## src/rtl/fdc_pkg.sv

```systemverilog
// fdc_pkg: shared types for the IF/ID fetch/decode controller.
//   - instruction field positions (op[23:20] rd[19:16] rs1[15:12] rs2[11:8] imm8[7:0])
//   - opcode / ALU-op / FSM enums and the datapath control bundle
package fdc_pkg;

  localparam int INSTR_W = 24;
  localparam int IMM_W   = 8;
  localparam int CNT_W   = 16;

  localparam int OP_LSB  = 20;
  localparam int RD_LSB  = 16;
  localparam int RS1_LSB = 12;
  localparam int RS2_LSB = 8;

  typedef enum logic [3:0] {
    OP_NOP   = 4'h0,
    OP_ADD   = 4'h1,
    OP_SUB   = 4'h2,
    OP_AND   = 4'h3,
    OP_OR    = 4'h4,
    OP_ADDI  = 4'h5,
    OP_LD    = 4'h6,
    OP_ST    = 4'h7,
    OP_CMP   = 4'h8,
    OP_BEQ   = 4'h9,
    OP_BNE   = 4'hA,
    OP_JMP   = 4'hB,
    OP_SETLC = 4'hC,
    OP_LOOP  = 4'hD,
    OP_RSVD  = 4'hE,
    OP_HALT  = 4'hF
  } op_e;

  typedef enum logic [1:0] {
    ALU_ADD = 2'b00,
    ALU_SUB = 2'b01,
    ALU_AND = 2'b10,
    ALU_OR  = 2'b11
  } alu_op_e;

  typedef enum logic {
    S_RUN    = 1'b0,
    S_HALTED = 1'b1
  } state_e;

  typedef struct packed {
    logic    reg_we;
    logic    mem_we;
    logic    mem_re;
    logic    alu_src_imm;
    alu_op_e alu_op;
    logic    illegal;
  } ctrl_t;

endpackage

```

## src/rtl/fdc_decoder.sv

```systemverilog
// fdc_decoder: combinational opcode -> datapath control bundle.
//   op   : opcode held in the ID register
//   ctrl : reg/mem write enables, mem read, immediate operand select,
//          ALU op and reserved-opcode flag (not gated by validity here)
module fdc_decoder
  import fdc_pkg::*;
(
  input  op_e   op,
  output ctrl_t ctrl
);

  always_comb begin
    ctrl = '0;
    unique case (op)
      OP_ADD:  ctrl.reg_we = 1'b1;
      OP_SUB:  begin ctrl.reg_we = 1'b1; ctrl.alu_op = ALU_SUB; end
      OP_AND:  begin ctrl.reg_we = 1'b1; ctrl.alu_op = ALU_AND; end
      OP_OR:   begin ctrl.reg_we = 1'b1; ctrl.alu_op = ALU_OR;  end
      OP_ADDI: begin ctrl.reg_we = 1'b1; ctrl.alu_src_imm = 1'b1; end
      OP_LD:   begin
        ctrl.reg_we      = 1'b1;
        ctrl.mem_re      = 1'b1;
        ctrl.alu_src_imm = 1'b1;
      end
      OP_ST:   begin ctrl.mem_we = 1'b1; ctrl.alu_src_imm = 1'b1; end
      OP_CMP:  ctrl.alu_op  = ALU_SUB;
      OP_RSVD: ctrl.illegal = 1'b1;
      default: ctrl = '0;  // NOP, branches, SETLC, LOOP, HALT
    endcase
  end

endmodule

```

## src/rtl/fetch_decode_ctrl.sv

```systemverilog
// fetch_decode_ctrl: IF/ID stage.
//   CLK/reset           : clock, async active-low reset
//   instr               : instruction at PC (P+1 while P sits in ID)
//   zero_in/flag_we     : Z result and flag write from execute
//   PCSrc/immediate     : PC-relative redirect back to the PC block
//   id_valid, opcode, rd, rs1, rs2, imm_out, controls : decoded ID slot
//   halted/illegal/retired : status
module fetch_decode_ctrl
  import fdc_pkg::*;
#(
  parameter int INSTR_W = fdc_pkg::INSTR_W,
  parameter int IMM_W   = fdc_pkg::IMM_W,
  parameter int CNT_W   = fdc_pkg::CNT_W
) (
  input  logic               CLK,
  input  logic               reset,
  input  logic [INSTR_W-1:0] instr,
  input  logic               zero_in,
  input  logic               flag_we,
  output logic               PCSrc,
  output logic [IMM_W-1:0]   immediate,
  output logic               id_valid,
  output logic [3:0]         opcode,
  output logic [3:0]         rd,
  output logic [3:0]         rs1,
  output logic [3:0]         rs2,
  output logic [IMM_W-1:0]   imm_out,
  output logic               reg_we,
  output logic               mem_we,
  output logic               mem_re,
  output logic               alu_src_imm,
  output logic [1:0]         alu_op,
  output logic               halted,
  output logic               illegal,
  output logic [CNT_W-1:0]   retired
);

  logic [INSTR_W-1:0] id_instr_q, id_instr_d;
  logic               id_valid_q, id_valid_d;
  logic               z_q, z_d;
  logic [IMM_W-1:0]   lc_q, lc_d;
  logic [CNT_W-1:0]   retired_q, retired_d;
  state_e             state_q, state_d;

  op_e              op;
  logic [IMM_W-1:0] imm8;
  logic             z_eff;
  logic             taken;
  ctrl_t            ctrl;

  assign op   = op_e'(id_instr_q[OP_LSB +: 4]);
  assign imm8 = id_instr_q[IMM_W-1:0];

  fdc_decoder u_dec (.op(op), .ctrl(ctrl));

  always_comb begin
    // Bypass lets a CMP one slot ahead (now in EX) steer this branch.
    z_eff = flag_we ? zero_in : z_q;

    taken = 1'b0;
    if (id_valid_q) begin
      unique case (op)
        OP_JMP:  taken = 1'b1;
        OP_BEQ:  taken = z_eff;
        OP_BNE:  taken = !z_eff;
        OP_LOOP: taken = (lc_q > IMM_W'(1));
        default: taken = 1'b0;
      endcase
    end

    state_d    = state_q;
    id_instr_d = instr;
    id_valid_d = 1'b1;
    if (state_q == S_HALTED) begin
      id_instr_d = '0;
      id_valid_d = 1'b0;
    end else if (id_valid_q && op == OP_HALT) begin
      state_d    = S_HALTED;
      id_instr_d = '0;
      id_valid_d = 1'b0;
    end else if (taken) begin
      // P+1 is wrong-path once we redirect: squash it into a bubble.
      id_instr_d = '0;
      id_valid_d = 1'b0;
    end

    z_d = flag_we ? zero_in : z_q;

    lc_d = lc_q;
    if (id_valid_q && op == OP_SETLC) lc_d = imm8;
    else if (id_valid_q && op == OP_LOOP)
      lc_d = (lc_q > IMM_W'(1)) ? lc_q - IMM_W'(1) : '0;

    retired_d = retired_q;
    if (id_valid_q && retired_q != '1) retired_d = retired_q + CNT_W'(1);
  end

  always_ff @(posedge CLK or negedge reset) begin
    if (!reset) begin
      id_instr_q <= '0;
      id_valid_q <= 1'b0;
      z_q        <= 1'b0;
      lc_q       <= '0;
      retired_q  <= '0;
      state_q    <= S_RUN;
    end else begin
      id_instr_q <= id_instr_d;
      id_valid_q <= id_valid_d;
      z_q        <= z_d;
      lc_q       <= lc_d;
      retired_q  <= retired_d;
      state_q    <= state_d;
    end
  end

  // PC block adds immediate to P+1, so pre-subtract one to land on P+imm8.
  assign PCSrc       = taken;
  assign immediate   = taken ? imm8 - IMM_W'(1) : '0;
  assign id_valid    = id_valid_q;
  assign opcode      = id_valid_q ? id_instr_q[OP_LSB  +: 4] : 4'h0;
  assign rd          = id_valid_q ? id_instr_q[RD_LSB  +: 4] : 4'h0;
  assign rs1         = id_valid_q ? id_instr_q[RS1_LSB +: 4] : 4'h0;
  assign rs2         = id_valid_q ? id_instr_q[RS2_LSB +: 4] : 4'h0;
  assign imm_out     = id_valid_q ? imm8 : '0;
  assign reg_we      = id_valid_q & ctrl.reg_we;
  assign mem_we      = id_valid_q & ctrl.mem_we;
  assign mem_re      = id_valid_q & ctrl.mem_re;
  assign alu_src_imm = id_valid_q & ctrl.alu_src_imm;
  assign alu_op      = id_valid_q ? ctrl.alu_op : 2'b00;
  assign illegal     = id_valid_q & ctrl.illegal;
  assign halted      = (state_q == S_HALTED);
  assign retired     = retired_q;

endmodule

```

## config.mk

```make
export PLATFORM = ihp-sg13g2
export DESIGN_NAME = fetch_decode_ctrl
export DESIGN_NICKNAME = d
export VERILOG_FILES = /design/src/rtl/fdc_pkg.sv /design/src/rtl/fdc_decoder.sv /design/src/rtl/fetch_decode_ctrl.sv
export SDC_FILE = /design/constraint.sdc
export NUM_CORES = 1
export LEC_CHECK = 0
export BUFFER_PORTS_ARGS = -buffer_cell sg13g2_buf_2
export CELL_PAD_IN_SITES_DETAIL_PLACEMENT = 1
export CELL_PAD_IN_SITES_GLOBAL_PLACEMENT = 1
export CORE_MARGIN = 20
export CORE_UTILIZATION = 44
export CTS_BUF_LIST = sg13g2_buf_16
export CTS_CLUSTER_SIZE = 7
export DETAILED_ROUTE_END_ITERATION = 12
export GPL_ROUTABILITY_DRIVEN = 0
export PLACE_DENSITY_LB_ADDON = 0.1
export SLEW_MARGIN = 20
export SYNTH_ARGS = -nofsm -noshare
export SYNTH_HDL_FRONTEND = slang
export SYNTH_SLANG_ARGS = --single-unit
```

## constraint.sdc

```tcl
create_clock -name CLK -period 1.95 [get_ports CLK]
set_input_delay 0.39 -clock CLK [delete_from_list [all_inputs] [get_ports CLK]]
set_output_delay 0.39 -clock CLK [all_outputs]
set_load 0.1 [all_outputs]
```

-- Word-level counts from Yosys, hierarchy flattened
Cells that the tools add are included.
- output and inout port bits: 58
- logic and storage cells: 67
- flip-flop bits (word level): 51
- bitwise logic cells: 5
- reduce and logical (&&, ||, !) cells: 9
- multiplexer cells: 27
- eq/ne operators: 16
- $lt $le $gt $ge: 1
- $add $sub $neg: 3
- operators with widths (kind ; number):
    $mux W24 ; 3
    $mux W8 ; 5
    $eq A4 B4 Y1 const B ; 8
    $add A16 B1 Y16 const B ; 1
    $eq A4 B3 Y1 const B ; 4
    $mux W4 ; 4
    $ne A16 B16 Y1 const B ; 1
    $sub A8 B1 Y8 const B ; 2
    $mux W1 ; 12
    $eq A4 B2 Y1 const B ; 2
    $gt A8 B1 Y1 const B ; 1
    $pmux W2 S3 ; 1
    $reduce_or A6 Y1 ; 1
    $and A1 B1 Y1 ; 5
    $eq A4 B1 Y1 const B ; 1
    $logic_and A1 B1 Y1 ; 4
    $pmux W1 S4 ; 1
    $reduce_or A3 Y1 ; 1
    $mux W2 ; 1
    $reduce_bool A2 Y1 ; 1
    $reduce_or A2 Y1 ; 1
    $logic_not A1 Y1 ; 1

-- Longest topological paths before layout
Gate-level depths: netlist of run 1.
- depth in word-level cells: 7
- depth in mapped cells: 7
- mapped depth without buffers: 4

-- Cells and area by module
From an unflattened synthesis of run 1, not the netlist that was laid out.
- cells, all modules: 276
- area, all modules: 4662.9 µm²
- modules (own cells, without submodules) (module ; cells each ; area each (µm²) ; times used):
    fetch_decode_ctrl ; 258 ; 4492.3 ; 1
    fdc_decoder ; 18 ; 170.6 ; 1

-- Worst setup path before layout of run 1
OpenSTA, ideal clock, no wires.
- path type: register -> output
- start: register id_valid_q (netlist: id_valid)
- end: output port immediate[3]
- buffers on the path: 1
- arrival: 1.983 ns
- setup slack: -0.423 ns
- required time: 1.560 ns
- stages on the path, launching flop included: 6
- cells stage by stage: dfrbpq_1 -> and2_1 -> nor2b_1 -> a22oi_1 -> buf_1 -> a21oi_1
- longest elaborated chain between the ends: 2
- RTL lines (item ; line ; source):
    start, declared ; fetch_decode_ctrl.sv:39 ; logic id_valid_q, id_valid_d;
    start signal, assigned ; fetch_decode_ctrl.sv:108 ; id_valid_q <= id_valid_d;
    $mux W1 ; fetch_decode_ctrl.sv:61 ; if (id_valid_q) begin
    $mux W8 ; fetch_decode_ctrl.sv:118 ; assign immediate = taken ? imm8 - IMM_W'(1) : '0;
    end, declared ; fetch_decode_ctrl.sv:21 ; output logic [IMM_W-1:0] immediate,
No other way between the ends.

-- Worst setup path after layout of run 1
- start: register id_instr_q[23]
- end: output port immediate[6]
- longest elaborated chain between the ends: 4
- RTL lines (item ; line ; source):
    start, declared ; fetch_decode_ctrl.sv:38 ; logic [INSTR_W-1:0] id_instr_q, id_instr_d;
    start signal, assigned ; fetch_decode_ctrl.sv:107 ; id_instr_q <= id_instr_d;
    $eq A4 B4 Y1 ; fetch_decode_ctrl.sv:62 ; unique case (op)
    $pmux W1 S4 * ; fetch_decode_ctrl.sv:62 ;
    $mux W1 * ; fetch_decode_ctrl.sv:61 ;
    $mux W8 * ; fetch_decode_ctrl.sv:118 ;
Mark *: on every way between the ends. The rest lies on a longest branch, timed or not.

==> results of run 1 <==
layer usage:
layer / wire length (um) / global-route usage
Metal2: 5620 / 0.177
Metal3: 4720 / 0.116
Metal4: 67 / 0
Metal5: 0 / 0
worst max-delay path, delay by kind of cell (launching register included):
kind / cells / cell delay [ns]
flip-flops: 1 / 0.26
AND/OR/NAND/NOR: 3 / 0.48
buffers and inverters: 2 / 0.39
AO/OA/AOI/OAI: 1 / 0.16
where the power goes:
part / switching, uW / internal [uW]
Sequential: 209 / 1860
Combinational: 1610 / 523
Clock: 311 / 678
Total: 2130 / 3060
area by class of cell:
| type | instances | area, um2 | share of cell area |
|---|---|---|---|
| clock buffers | 9 | 408 | 0.0690 |
| clock inverters | 5 | 27.2 | 0.00460 |
| inverters | 7 | 38.1 | 0.00644 |
| multi-input cells | 198 | 2000 | 0.337 |
| flip-flops and latches | 51 | 2500 | 0.422 |
| repair buffers | 109 | 949 | 0.160 |
cells in the final DEF, fill, tap and decap left out, types with 2 or more instances in the layout:
master	count
a21oi_1	10
nand4_1	8
a221oi_1	2
xor2_1	5
inv_1	12
nand3b_1	4
nand2_1	16
buf_1	22
nand3_1	16
o21ai_1	12
dfrbpq_1	50
a22oi_1	3
and2_1	49
nand2b_1	6
nor3_1	13
buf_16	9
and4_1	2
mux2_1	4
nor2_2	8
xnor2_1	7
buf_2	87
and3_1	2
nor2b_1	4
nor4_1	5
nor2_1	11
final timing paths:
path	startpoint	endpoint	slack (ns)	cells after the start
worst min-delay path	retired[10]	retired[10]	0.30	1
worst max-delay path	id_instr_q[23]	immediate[6]	0.10	6
worst min register to register	retired[10]	retired[10]	0.30	1
max in group asynchronous	reset	retired[15]	0.93	3
worst max register to register	id_valid	retired[13]	0.52	5
min in group asynchronous	reset	lc_q[1]	0.46	1
kinds of logic after synthesis:
kind of cell	count (synthesis)	synth area share
simple gates	152	0.305
flops	51	0.540
mux	5	0.0200
compound gates	29	0.0612
xor+xnor	12	0.0376
buf+inv	18	0.0357
registers in the layout (all words and copies together), names as in the netlist:
signal,cells
halted,1
id_instr_q,24
id_valid,1
lc_q,8
retired,16
z_q,1
per-stage QoR:
step	setup TNS [ns]	utilization	hold WS (ns)	std cells	power, uW
5_1_grt	0	0.589	0.329	379	5390
3_3_place_gp	0	0.546	0.283	365	4190
6_report	0	0.589	0.305	379	5190
2_1_floorplan	-0.0207	-	0.282	267	3770
4_1_cts	0	0.589	0.308	379	5230
3_5_place_dp	0	0.546	0.294	365	4210
==> reports/results.ini, run 1 <==
[timing]
drv_slew=0
finalSetupViolCount=0
slew_headroom=0.769
drv_fanout=0
fmax_mhz=541
rsz0062_at_grt=false
finalCritPeriodShare=0.948
post-route-min-period_ns=1.85
setup_slack_ns=0.102
hold_violations=0
fin_worst_skew_ns=0.00607
max_slew.worst_pin.slew_ns=0.580

[critical_path]
path_common_cell=buf_2
setup.worst_path.class=reg -> out
critPathMaxStageDelay_ns=0.26
cp_data_required_time_ns=1.56
worstPathCellList=and4_1 -> nor2b_2 -> a22oi_1 -> buf_2 -> nor2_2 -> buf_2
slowest_stage=dfrbpq_1
path_max_fanout=8
cp.arrival_ns=1.46
critPathLaunchType=flip-flop
end_kind=output port

[power]
power_density_nw_per_um2=876
vdd_drop_max_mv=8.89
power_leakage_uw=0.262

[floorplanning]
rows=26
tap_cells=0
io_pins=86
coreArea_um2=10000
dieArea_um2=20300
die_x_um=143
start_util=0.460
die_h_um=143

[detailed_routing]
drtPass1Iterations=4
drt_iter0_drc=113
drt_wl_total_um=10400
wl_per_cell_um=27.5
final_antenna_net_count=0
routed_via_density=5.70
vias=2162
drc=0

[logic_synthesis]
yosys.area.top_type_share=0.540
synth.area.top_cells=dfrbpq_1 54%, and2_1 9.8%, nand3_1 3.1%
avgSynthCellArea_um2=17.3
yosysMostFrequentCell=dfrbpq_1
synthCells=267
syn_area_um2=4630
ys_top_cells_by_count=51 x dfrbpq_1, 50 x and2_1, 18 x nor2_1
synth-seq-cells=51
yosys_warnings=1
synth_seq_area_share=0.540
synth_top_cell_by_area=dfrbpq_1
syn-num-nets=295
yosysUniqueCellTypes=35
synth_flop_cell=dfrbpq_1

[finish]
antenna_cells=0
area_growth_pct=27.9
drive_above_1_share=0.298
fillers=667
final_area_um2=5920
fin_nets=404

[cts]
h-tree-depth=3
cts_tree=built
cts_max_path_buffers=2
cts_sinks=51
cts_setup_buffers=0
hold_buffers=0
clock-root-buffer=buf_16
worstSkewPairLatency_ns=0.16
ctsResizeCount=0
clk_pin_slew_worst_paths_ns=0.02
cts_buffers=9

[place]
hpwl_um=8090
portBuffers=85
placed_area_um2=5480
dp_slack_ns=0.178

[global_routing]
grt_pass1_wl_um=15600
grtUsageTotal=0.0714
antenna_found_initial=0
overflow=0
grt_max_degree=9
first_global_vias=2318

[flow_run]
drv_cap=0

[hold_path]
holdCritPathClass=reg -> reg

[run_status]
status=finished, final reports clean

Power figures use the tool's default switching activity.
==> run 2, diff against run 1 <==
--- a/config.mk
+++ b/config.mk
@@ -9,7 +9,7 @@
 export CELL_PAD_IN_SITES_DETAIL_PLACEMENT = 1
 export CELL_PAD_IN_SITES_GLOBAL_PLACEMENT = 1
 export CORE_MARGIN = 20
-export CORE_UTILIZATION = 44
+export CORE_UTILIZATION = 37
 export CTS_BUF_LIST = sg13g2_buf_16
 export CTS_CLUSTER_SIZE = 7
 export DETAILED_ROUTE_END_ITERATION = 12
==> constraint.sdc (replaced) <==
create_clock -name CLK -period 1.55 [get_ports CLK]
set_input_delay 0.31 -clock CLK [delete_from_list [all_inputs] [get_ports CLK]]
set_output_delay 0.31 -clock CLK [all_outputs]
set_load 0.1 [all_outputs]
==> run 2 against run 1 <==
Compared with the run above: cell count up 4.5%; critical path type is now in -> out; sequential power increased by 25%; highest routed layer unchanged; largest cell class unchanged; critical endpoint is now immediate[1]; final area increased by 10%; clock power up 24%; largest power group unchanged.
==> reports/results.ini, run 2 (synthesized netlist as in run 1, its figures left out) <==
[run_status]
status=finished, final reports clean

[cts]
clock-root-buffer=buf_16
cts_tree=built
clk_pin_slew_worst_paths_ns=0.02
h-tree-depth=3
cts_buffers=9
hold_buffers=0
cts_max_path_buffers=2
worstSkewPairLatency_ns=0.16
cts_sinks=51

[global_routing]
grt_max_degree=9
grtUsageTotal=0.0624
first_global_vias=2341
overflow=0
grt_pass1_wl_um=16200
antenna_found_initial=0

[timing]
max_slew.worst_pin.slew_ns=0.355
drv_fanout=0
finalCritPeriodShare=0.982
fmax_mhz=657
finalSetupViolCount=0
drv_slew=0
fin_worst_skew_ns=0.00583
hold_violations=0
post-route-min-period_ns=1.52
timing.hold.ws_ns=0.295
slew_headroom=0.858

[critical_path]
path_max_fanout=6
critPathMaxStageDelay_ns=0.19
end_kind=output port
critPathLaunchType=input port
setup.worst_path.class=in -> out
slowest_stage=mux2_1
worstPathCellList=buf_8 -> mux2_1 -> mux2_1 -> a22oi_1 -> buf_8 -> buf_1 -> nor2_2 -> buf_16
cp_data_required_time_ns=1.24
cp.arrival_ns=1.21

[power]
vdd_drop_max_mv=11.6
power_density_nw_per_um2=1040
power_leakage_uw=0.347

[detailed_routing]
final_antenna_net_count=0
routed_via_density=5.53
vias=2190
drt_iter0_drc=81
drt_wl_total_um=10700
metal2_length_um=5980
route.metal4.wl_um=11
drc=0
wl_per_cell_um=27.1
drtPass1Iterations=4
wl_metal3_um=4760

[finish]
drive_above_1_share=0.323
layout_commonest_cell=buf_2
fillers=771
largest_register=id_instr_q
stdcell_count=396
fin_nets=421
antenna_cells=0
multi_input_area_um2=2050
area_growth_pct=41.3
finalCoreUtilization=0.555
largest_reg_flops=24
final_cell_mix=74 x buf_2, 49 x and2_1, 47 x dfrbpq_1
seq_area_um2=2510

[hold_path]
holdCritPathClass=in -> reg

[floorplanning]
coreArea_um2=11800
tap_cells=0
dieArea_um2=23100
die_x_um=152
start_util=0.393
rows=28
die_h_um=152
io_pins=86

[place]
hpwl_um=8670
dp.cells=373
portBuffers=85

[flow_run]
drv_cap=0

==> run 2: cell types whose count changed in the layout (fill, tap and decap cells not counted), sizes merged <==
cell / delta
buf: +17
==> run 2: path summary, 6_finish.rpt <==
| path | startpoint | endpoint | cells past startpoint | slack (ns) |
|---|---|---|---|---|
| max | flag_we | immediate[1] | 8 | 0.03 |
| min | instr[0] | id_instr_q[0] | 2 | 0.30 |
| max reg2reg | lc_q[2] | id_instr_q[8] | 7 | 0.29 |
| min reg2reg | retired[10] | retired[10] | 1 | 0.30 |
| max in group asynchronous | reset | id_instr_q[15] | 3 | 0.78 |
| min in group asynchronous | reset | id_instr_q[9] | 1 | 0.39 |
==> run 2: routing by layer <==
| metal | part of all wire | track usage | vias up |
|---|---|---|---|
| Metal2 | 0.56 | 0.157 | 974 |
| Metal1 | - | - | 1210 |
| Metal5 | 0 | 0 | - |
| Metal3 | 0.44 | 0.0993 | 6 |
| Metal4 | 0.0010 | 0 | 0 |
==> run 2: final cells by class <==
cell class / instances / share of cell area
flip-flops and latches: 51 / 0.383
multi-input cells: 198 / 0.314
repair buffers: 126 / 0.231
clock buffers: 9 / 0.0624
inverters: 7 / 0.00583
clock inverters: 5 / 0.00416
==> run 2: stage by stage <==
step	worst slack, ns	setup TNS, ns	cell area [um2]	power (uW)
finish	0.0280	0	6540	6770
detailed placement	0.0179	0	5960	5500
global placement	0.0605	0	5960	5470
CTS	0.00411	0	6400	6760
floorplan	-0.0916	-0.725	4710	4780
global route	-0.0152	-0.0366	6540	7050
==> run 2: report_power, final <==
group	internal (uW)	switching, uW
logic	855	2110
clock network	853	379
registers	2340	237
==> run 2: timing repair <==
action / 4_1_cts / 5_1_grt
pin swaps: 0 / 4
resized for setup: 2 / 9
endpoints found under the setup margin: 4 / 9
setup buffers: 0 / 9
==> run 2: worst max-delay path: cells and delay by family <==
| kind | cells | cell delay (ns) |
|---|---|---|
| AO/OA/AOI/OAI | 1 | 0.13 |
| buffers and inverters | 4 | 0.37 |
| multiplexers | 2 | 0.35 |
| AND/OR/NAND/NOR | 1 | 0.05 |
==> run 3, diff against run 2 <==
--- a/config.mk
+++ b/config.mk
@@ -8,6 +8,7 @@
 export BUFFER_PORTS_ARGS = -buffer_cell sg13g2_buf_2
 export CELL_PAD_IN_SITES_DETAIL_PLACEMENT = 1
 export CELL_PAD_IN_SITES_GLOBAL_PLACEMENT = 1
+export CORE_ASPECT_RATIO = 1.75
 export CORE_MARGIN = 20
 export CORE_UTILIZATION = 37
 export CTS_BUF_LIST = sg13g2_buf_16
==> run 3 against run 2 <==
Compared with the run above: core utilization is 1.3 points lower; non-clock buffer count down 1; worst setup slack better by 0.022 ns; register-to-register slack lost 0.06 ns; critical path depth stayed put; cell count fell by 0.25%; flip-flop and latch count unchanged; combinational power barely moved; global-route usage up 0.27 points; sequential power is essentially flat; clock power hardly changed; critical path type unchanged; critical endpoint is now immediate[0]; highest routed layer unchanged.
==> reports/results.ini, run 3 (synthesized netlist as in run 1, its figures left out) <==
[detailed_routing]
drtPass1Iterations=4
wl_metal3_um=4000
drc=0
vias=2253
final_antenna_net_count=0
route.metal4.wl_um=253
routed_via_density=5.70
topRoutingLayerUsed=Metal4
metal2_length_um=6980
drt_iter0_drc=122
wl_per_cell_um=28.4
drt_wl_total_um=11200

[finish]
final_area_um2=6540
fin_nets=420
drive_above_1_share=0.339
layout_commonest_cell=buf_2
largest_register=id_instr_q
final_cell_mix=75 x buf_2, 49 x and2_1, 47 x dfrbpq_1
area_growth_pct=41.3
fillers=807
antenna_cells=0
largest_reg_flops=24

[floorplanning]
die_x_um=125
dieArea_um2=23400
coreArea_um2=12100
io_pins=86
rows=38
die_h_um=188
start_util=0.383
tap_cells=0

[critical_path]
cp.arrival_ns=1.19
critPathLaunchType=input port
critPathMaxStageDelay_ns=0.16
timing.critical_path.from=flag_we
path_max_fanout=6
r2r-start=id_instr_q[22]
end_kind=output port
worstPathCellList=buf_8 -> mux2_1 -> mux2_1 -> a22oi_1 -> buf_8 -> buf_2 -> nor2_2 -> buf_16
cp_data_required_time_ns=1.24
slowest_stage=mux2_1
setup.worst_path.class=in -> out

[cts]
hold_buffers=0
worstSkewPairLatency_ns=0.16
cts_buffers=9
cts_sinks=51
h-tree-depth=3
clk_pin_slew_worst_paths_ns=0.02
cts_max_path_buffers=2
clock-root-buffer=buf_16
cts_tree=built

[place]
placed_area_um2=5920
hpwl_um=9090
dp_slack_ns=0.0206
portBuffers=85

[global_routing]
grtUsageTotal=0.0651
antenna_found_initial=0
grt_max_degree=9
first_global_vias=2268
grt_pass1_wl_um=16600
overflow=0

[timing]
max_slew.worst_pin.slew_ns=0.421
hold_violations=0
drv_fanout=0
post-route-min-period_ns=1.50
finalSetupViolCount=0
finalCritPeriodShare=0.968
fin_worst_skew_ns=0.00350
fmax_mhz=667
setup_slack_ns=0.0500
drv_slew=0
slew_headroom=0.832

[power]
power_leakage_uw=0.361
power.share.switching=0.403
power_density_nw_per_um2=1040
pwr-share-seq=0.379
pwr-share-comb=0.438
p_int_uw=4070
power_switching_uw=2750
vdd_drop_max_mv=12.7
clock_power_share=0.183

[hold_path]
holdCritPathClass=in -> reg
holdCritStartpoint=instr[7]

[run_status]
status=finished, final reports clean

[flow_run]
drv_cap=0

==> run 3: cell count changes in the layout (fill, tap and decap cells not counted) <==
cell	delta
buf_16	-2
nor3_2	-1
nor3_1	+1
nor4_1	-1
buf_2	+1
buf_4	+4
buf_1	-7
buf_8	+3
nor4_2	+1
==> run 3: timing repair <==
item | CTS | global route
setup endpoints to repair | 10 | 14
pin swaps | 0 | 7
resized for setup | 10 | 9
setup buffers | 1 | 8
cloned | 0 | 0
==> run 3: cell type report <==
type	instances	area [um2]	area share
multi-input combinational	198	2050	0.314
timing repair buffer	125	1500	0.230
inverter	7	38.1	0.00583
clock buffer	9	408	0.0624
sequential	51	2510	0.383
clock inverter	5	27.2	0.00416
==> run 3: final timing paths <==
path / end / slack, ns / cells after the start
max in group asynchronous: retired[9] / 0.77 / 3
max: immediate[0] / 0.05 / 8
min in group asynchronous: retired[13] / 0.38 / 1
max reg2reg: id_instr_q[14] / 0.23 / 7
min reg2reg: retired[10] / 0.31 / 1
min: id_instr_q[7] / 0.29 / 2
==> run 3: power groups by stage <==
stage / clock [uW] / combinational (uW) / sequential [uW]
4_1_cts: 1270 / 2970 / 2590
5_1_grt: 1330 / 3160 / 2630
2_1_floorplan: 0 / 1840 / 2940
3_3_place_gp: 0 / 2890 / 2600
6_report: 1250 / 2980 / 2580
3_5_place_dp: 0 / 2910 / 2610
==> run 3: worst max-delay path: cells and delay by family <==
family                 cells  cell delay [ns]
buffers and inverters      4             0.36
AO/OA/AOI/OAI              1             0.09
multiplexers               2             0.32
AND/OR/NAND/NOR            1             0.10
==> run 3: layer usage <==
metal   vias up  track usage
Metal4        0      0.00118
Metal2     1007        0.188
Metal3       38       0.0841
Metal1     1208            -
Metal5        -            0
==> run 3: per-stage QoR <==
step                       util  setup TNS (ns)  cells  hold slack (ns)  total power, uW
after global routing      0.542         -0.0198    395            0.274             7120
after detailed placement  0.491               0    372            0.309             5530
after floorplan               -          -0.725    267            0.282             4780
after global placement    0.491               0    372            0.292             5490
after CTS                 0.531               0    387            0.277             6830
final                     0.542               0    395            0.293             6820
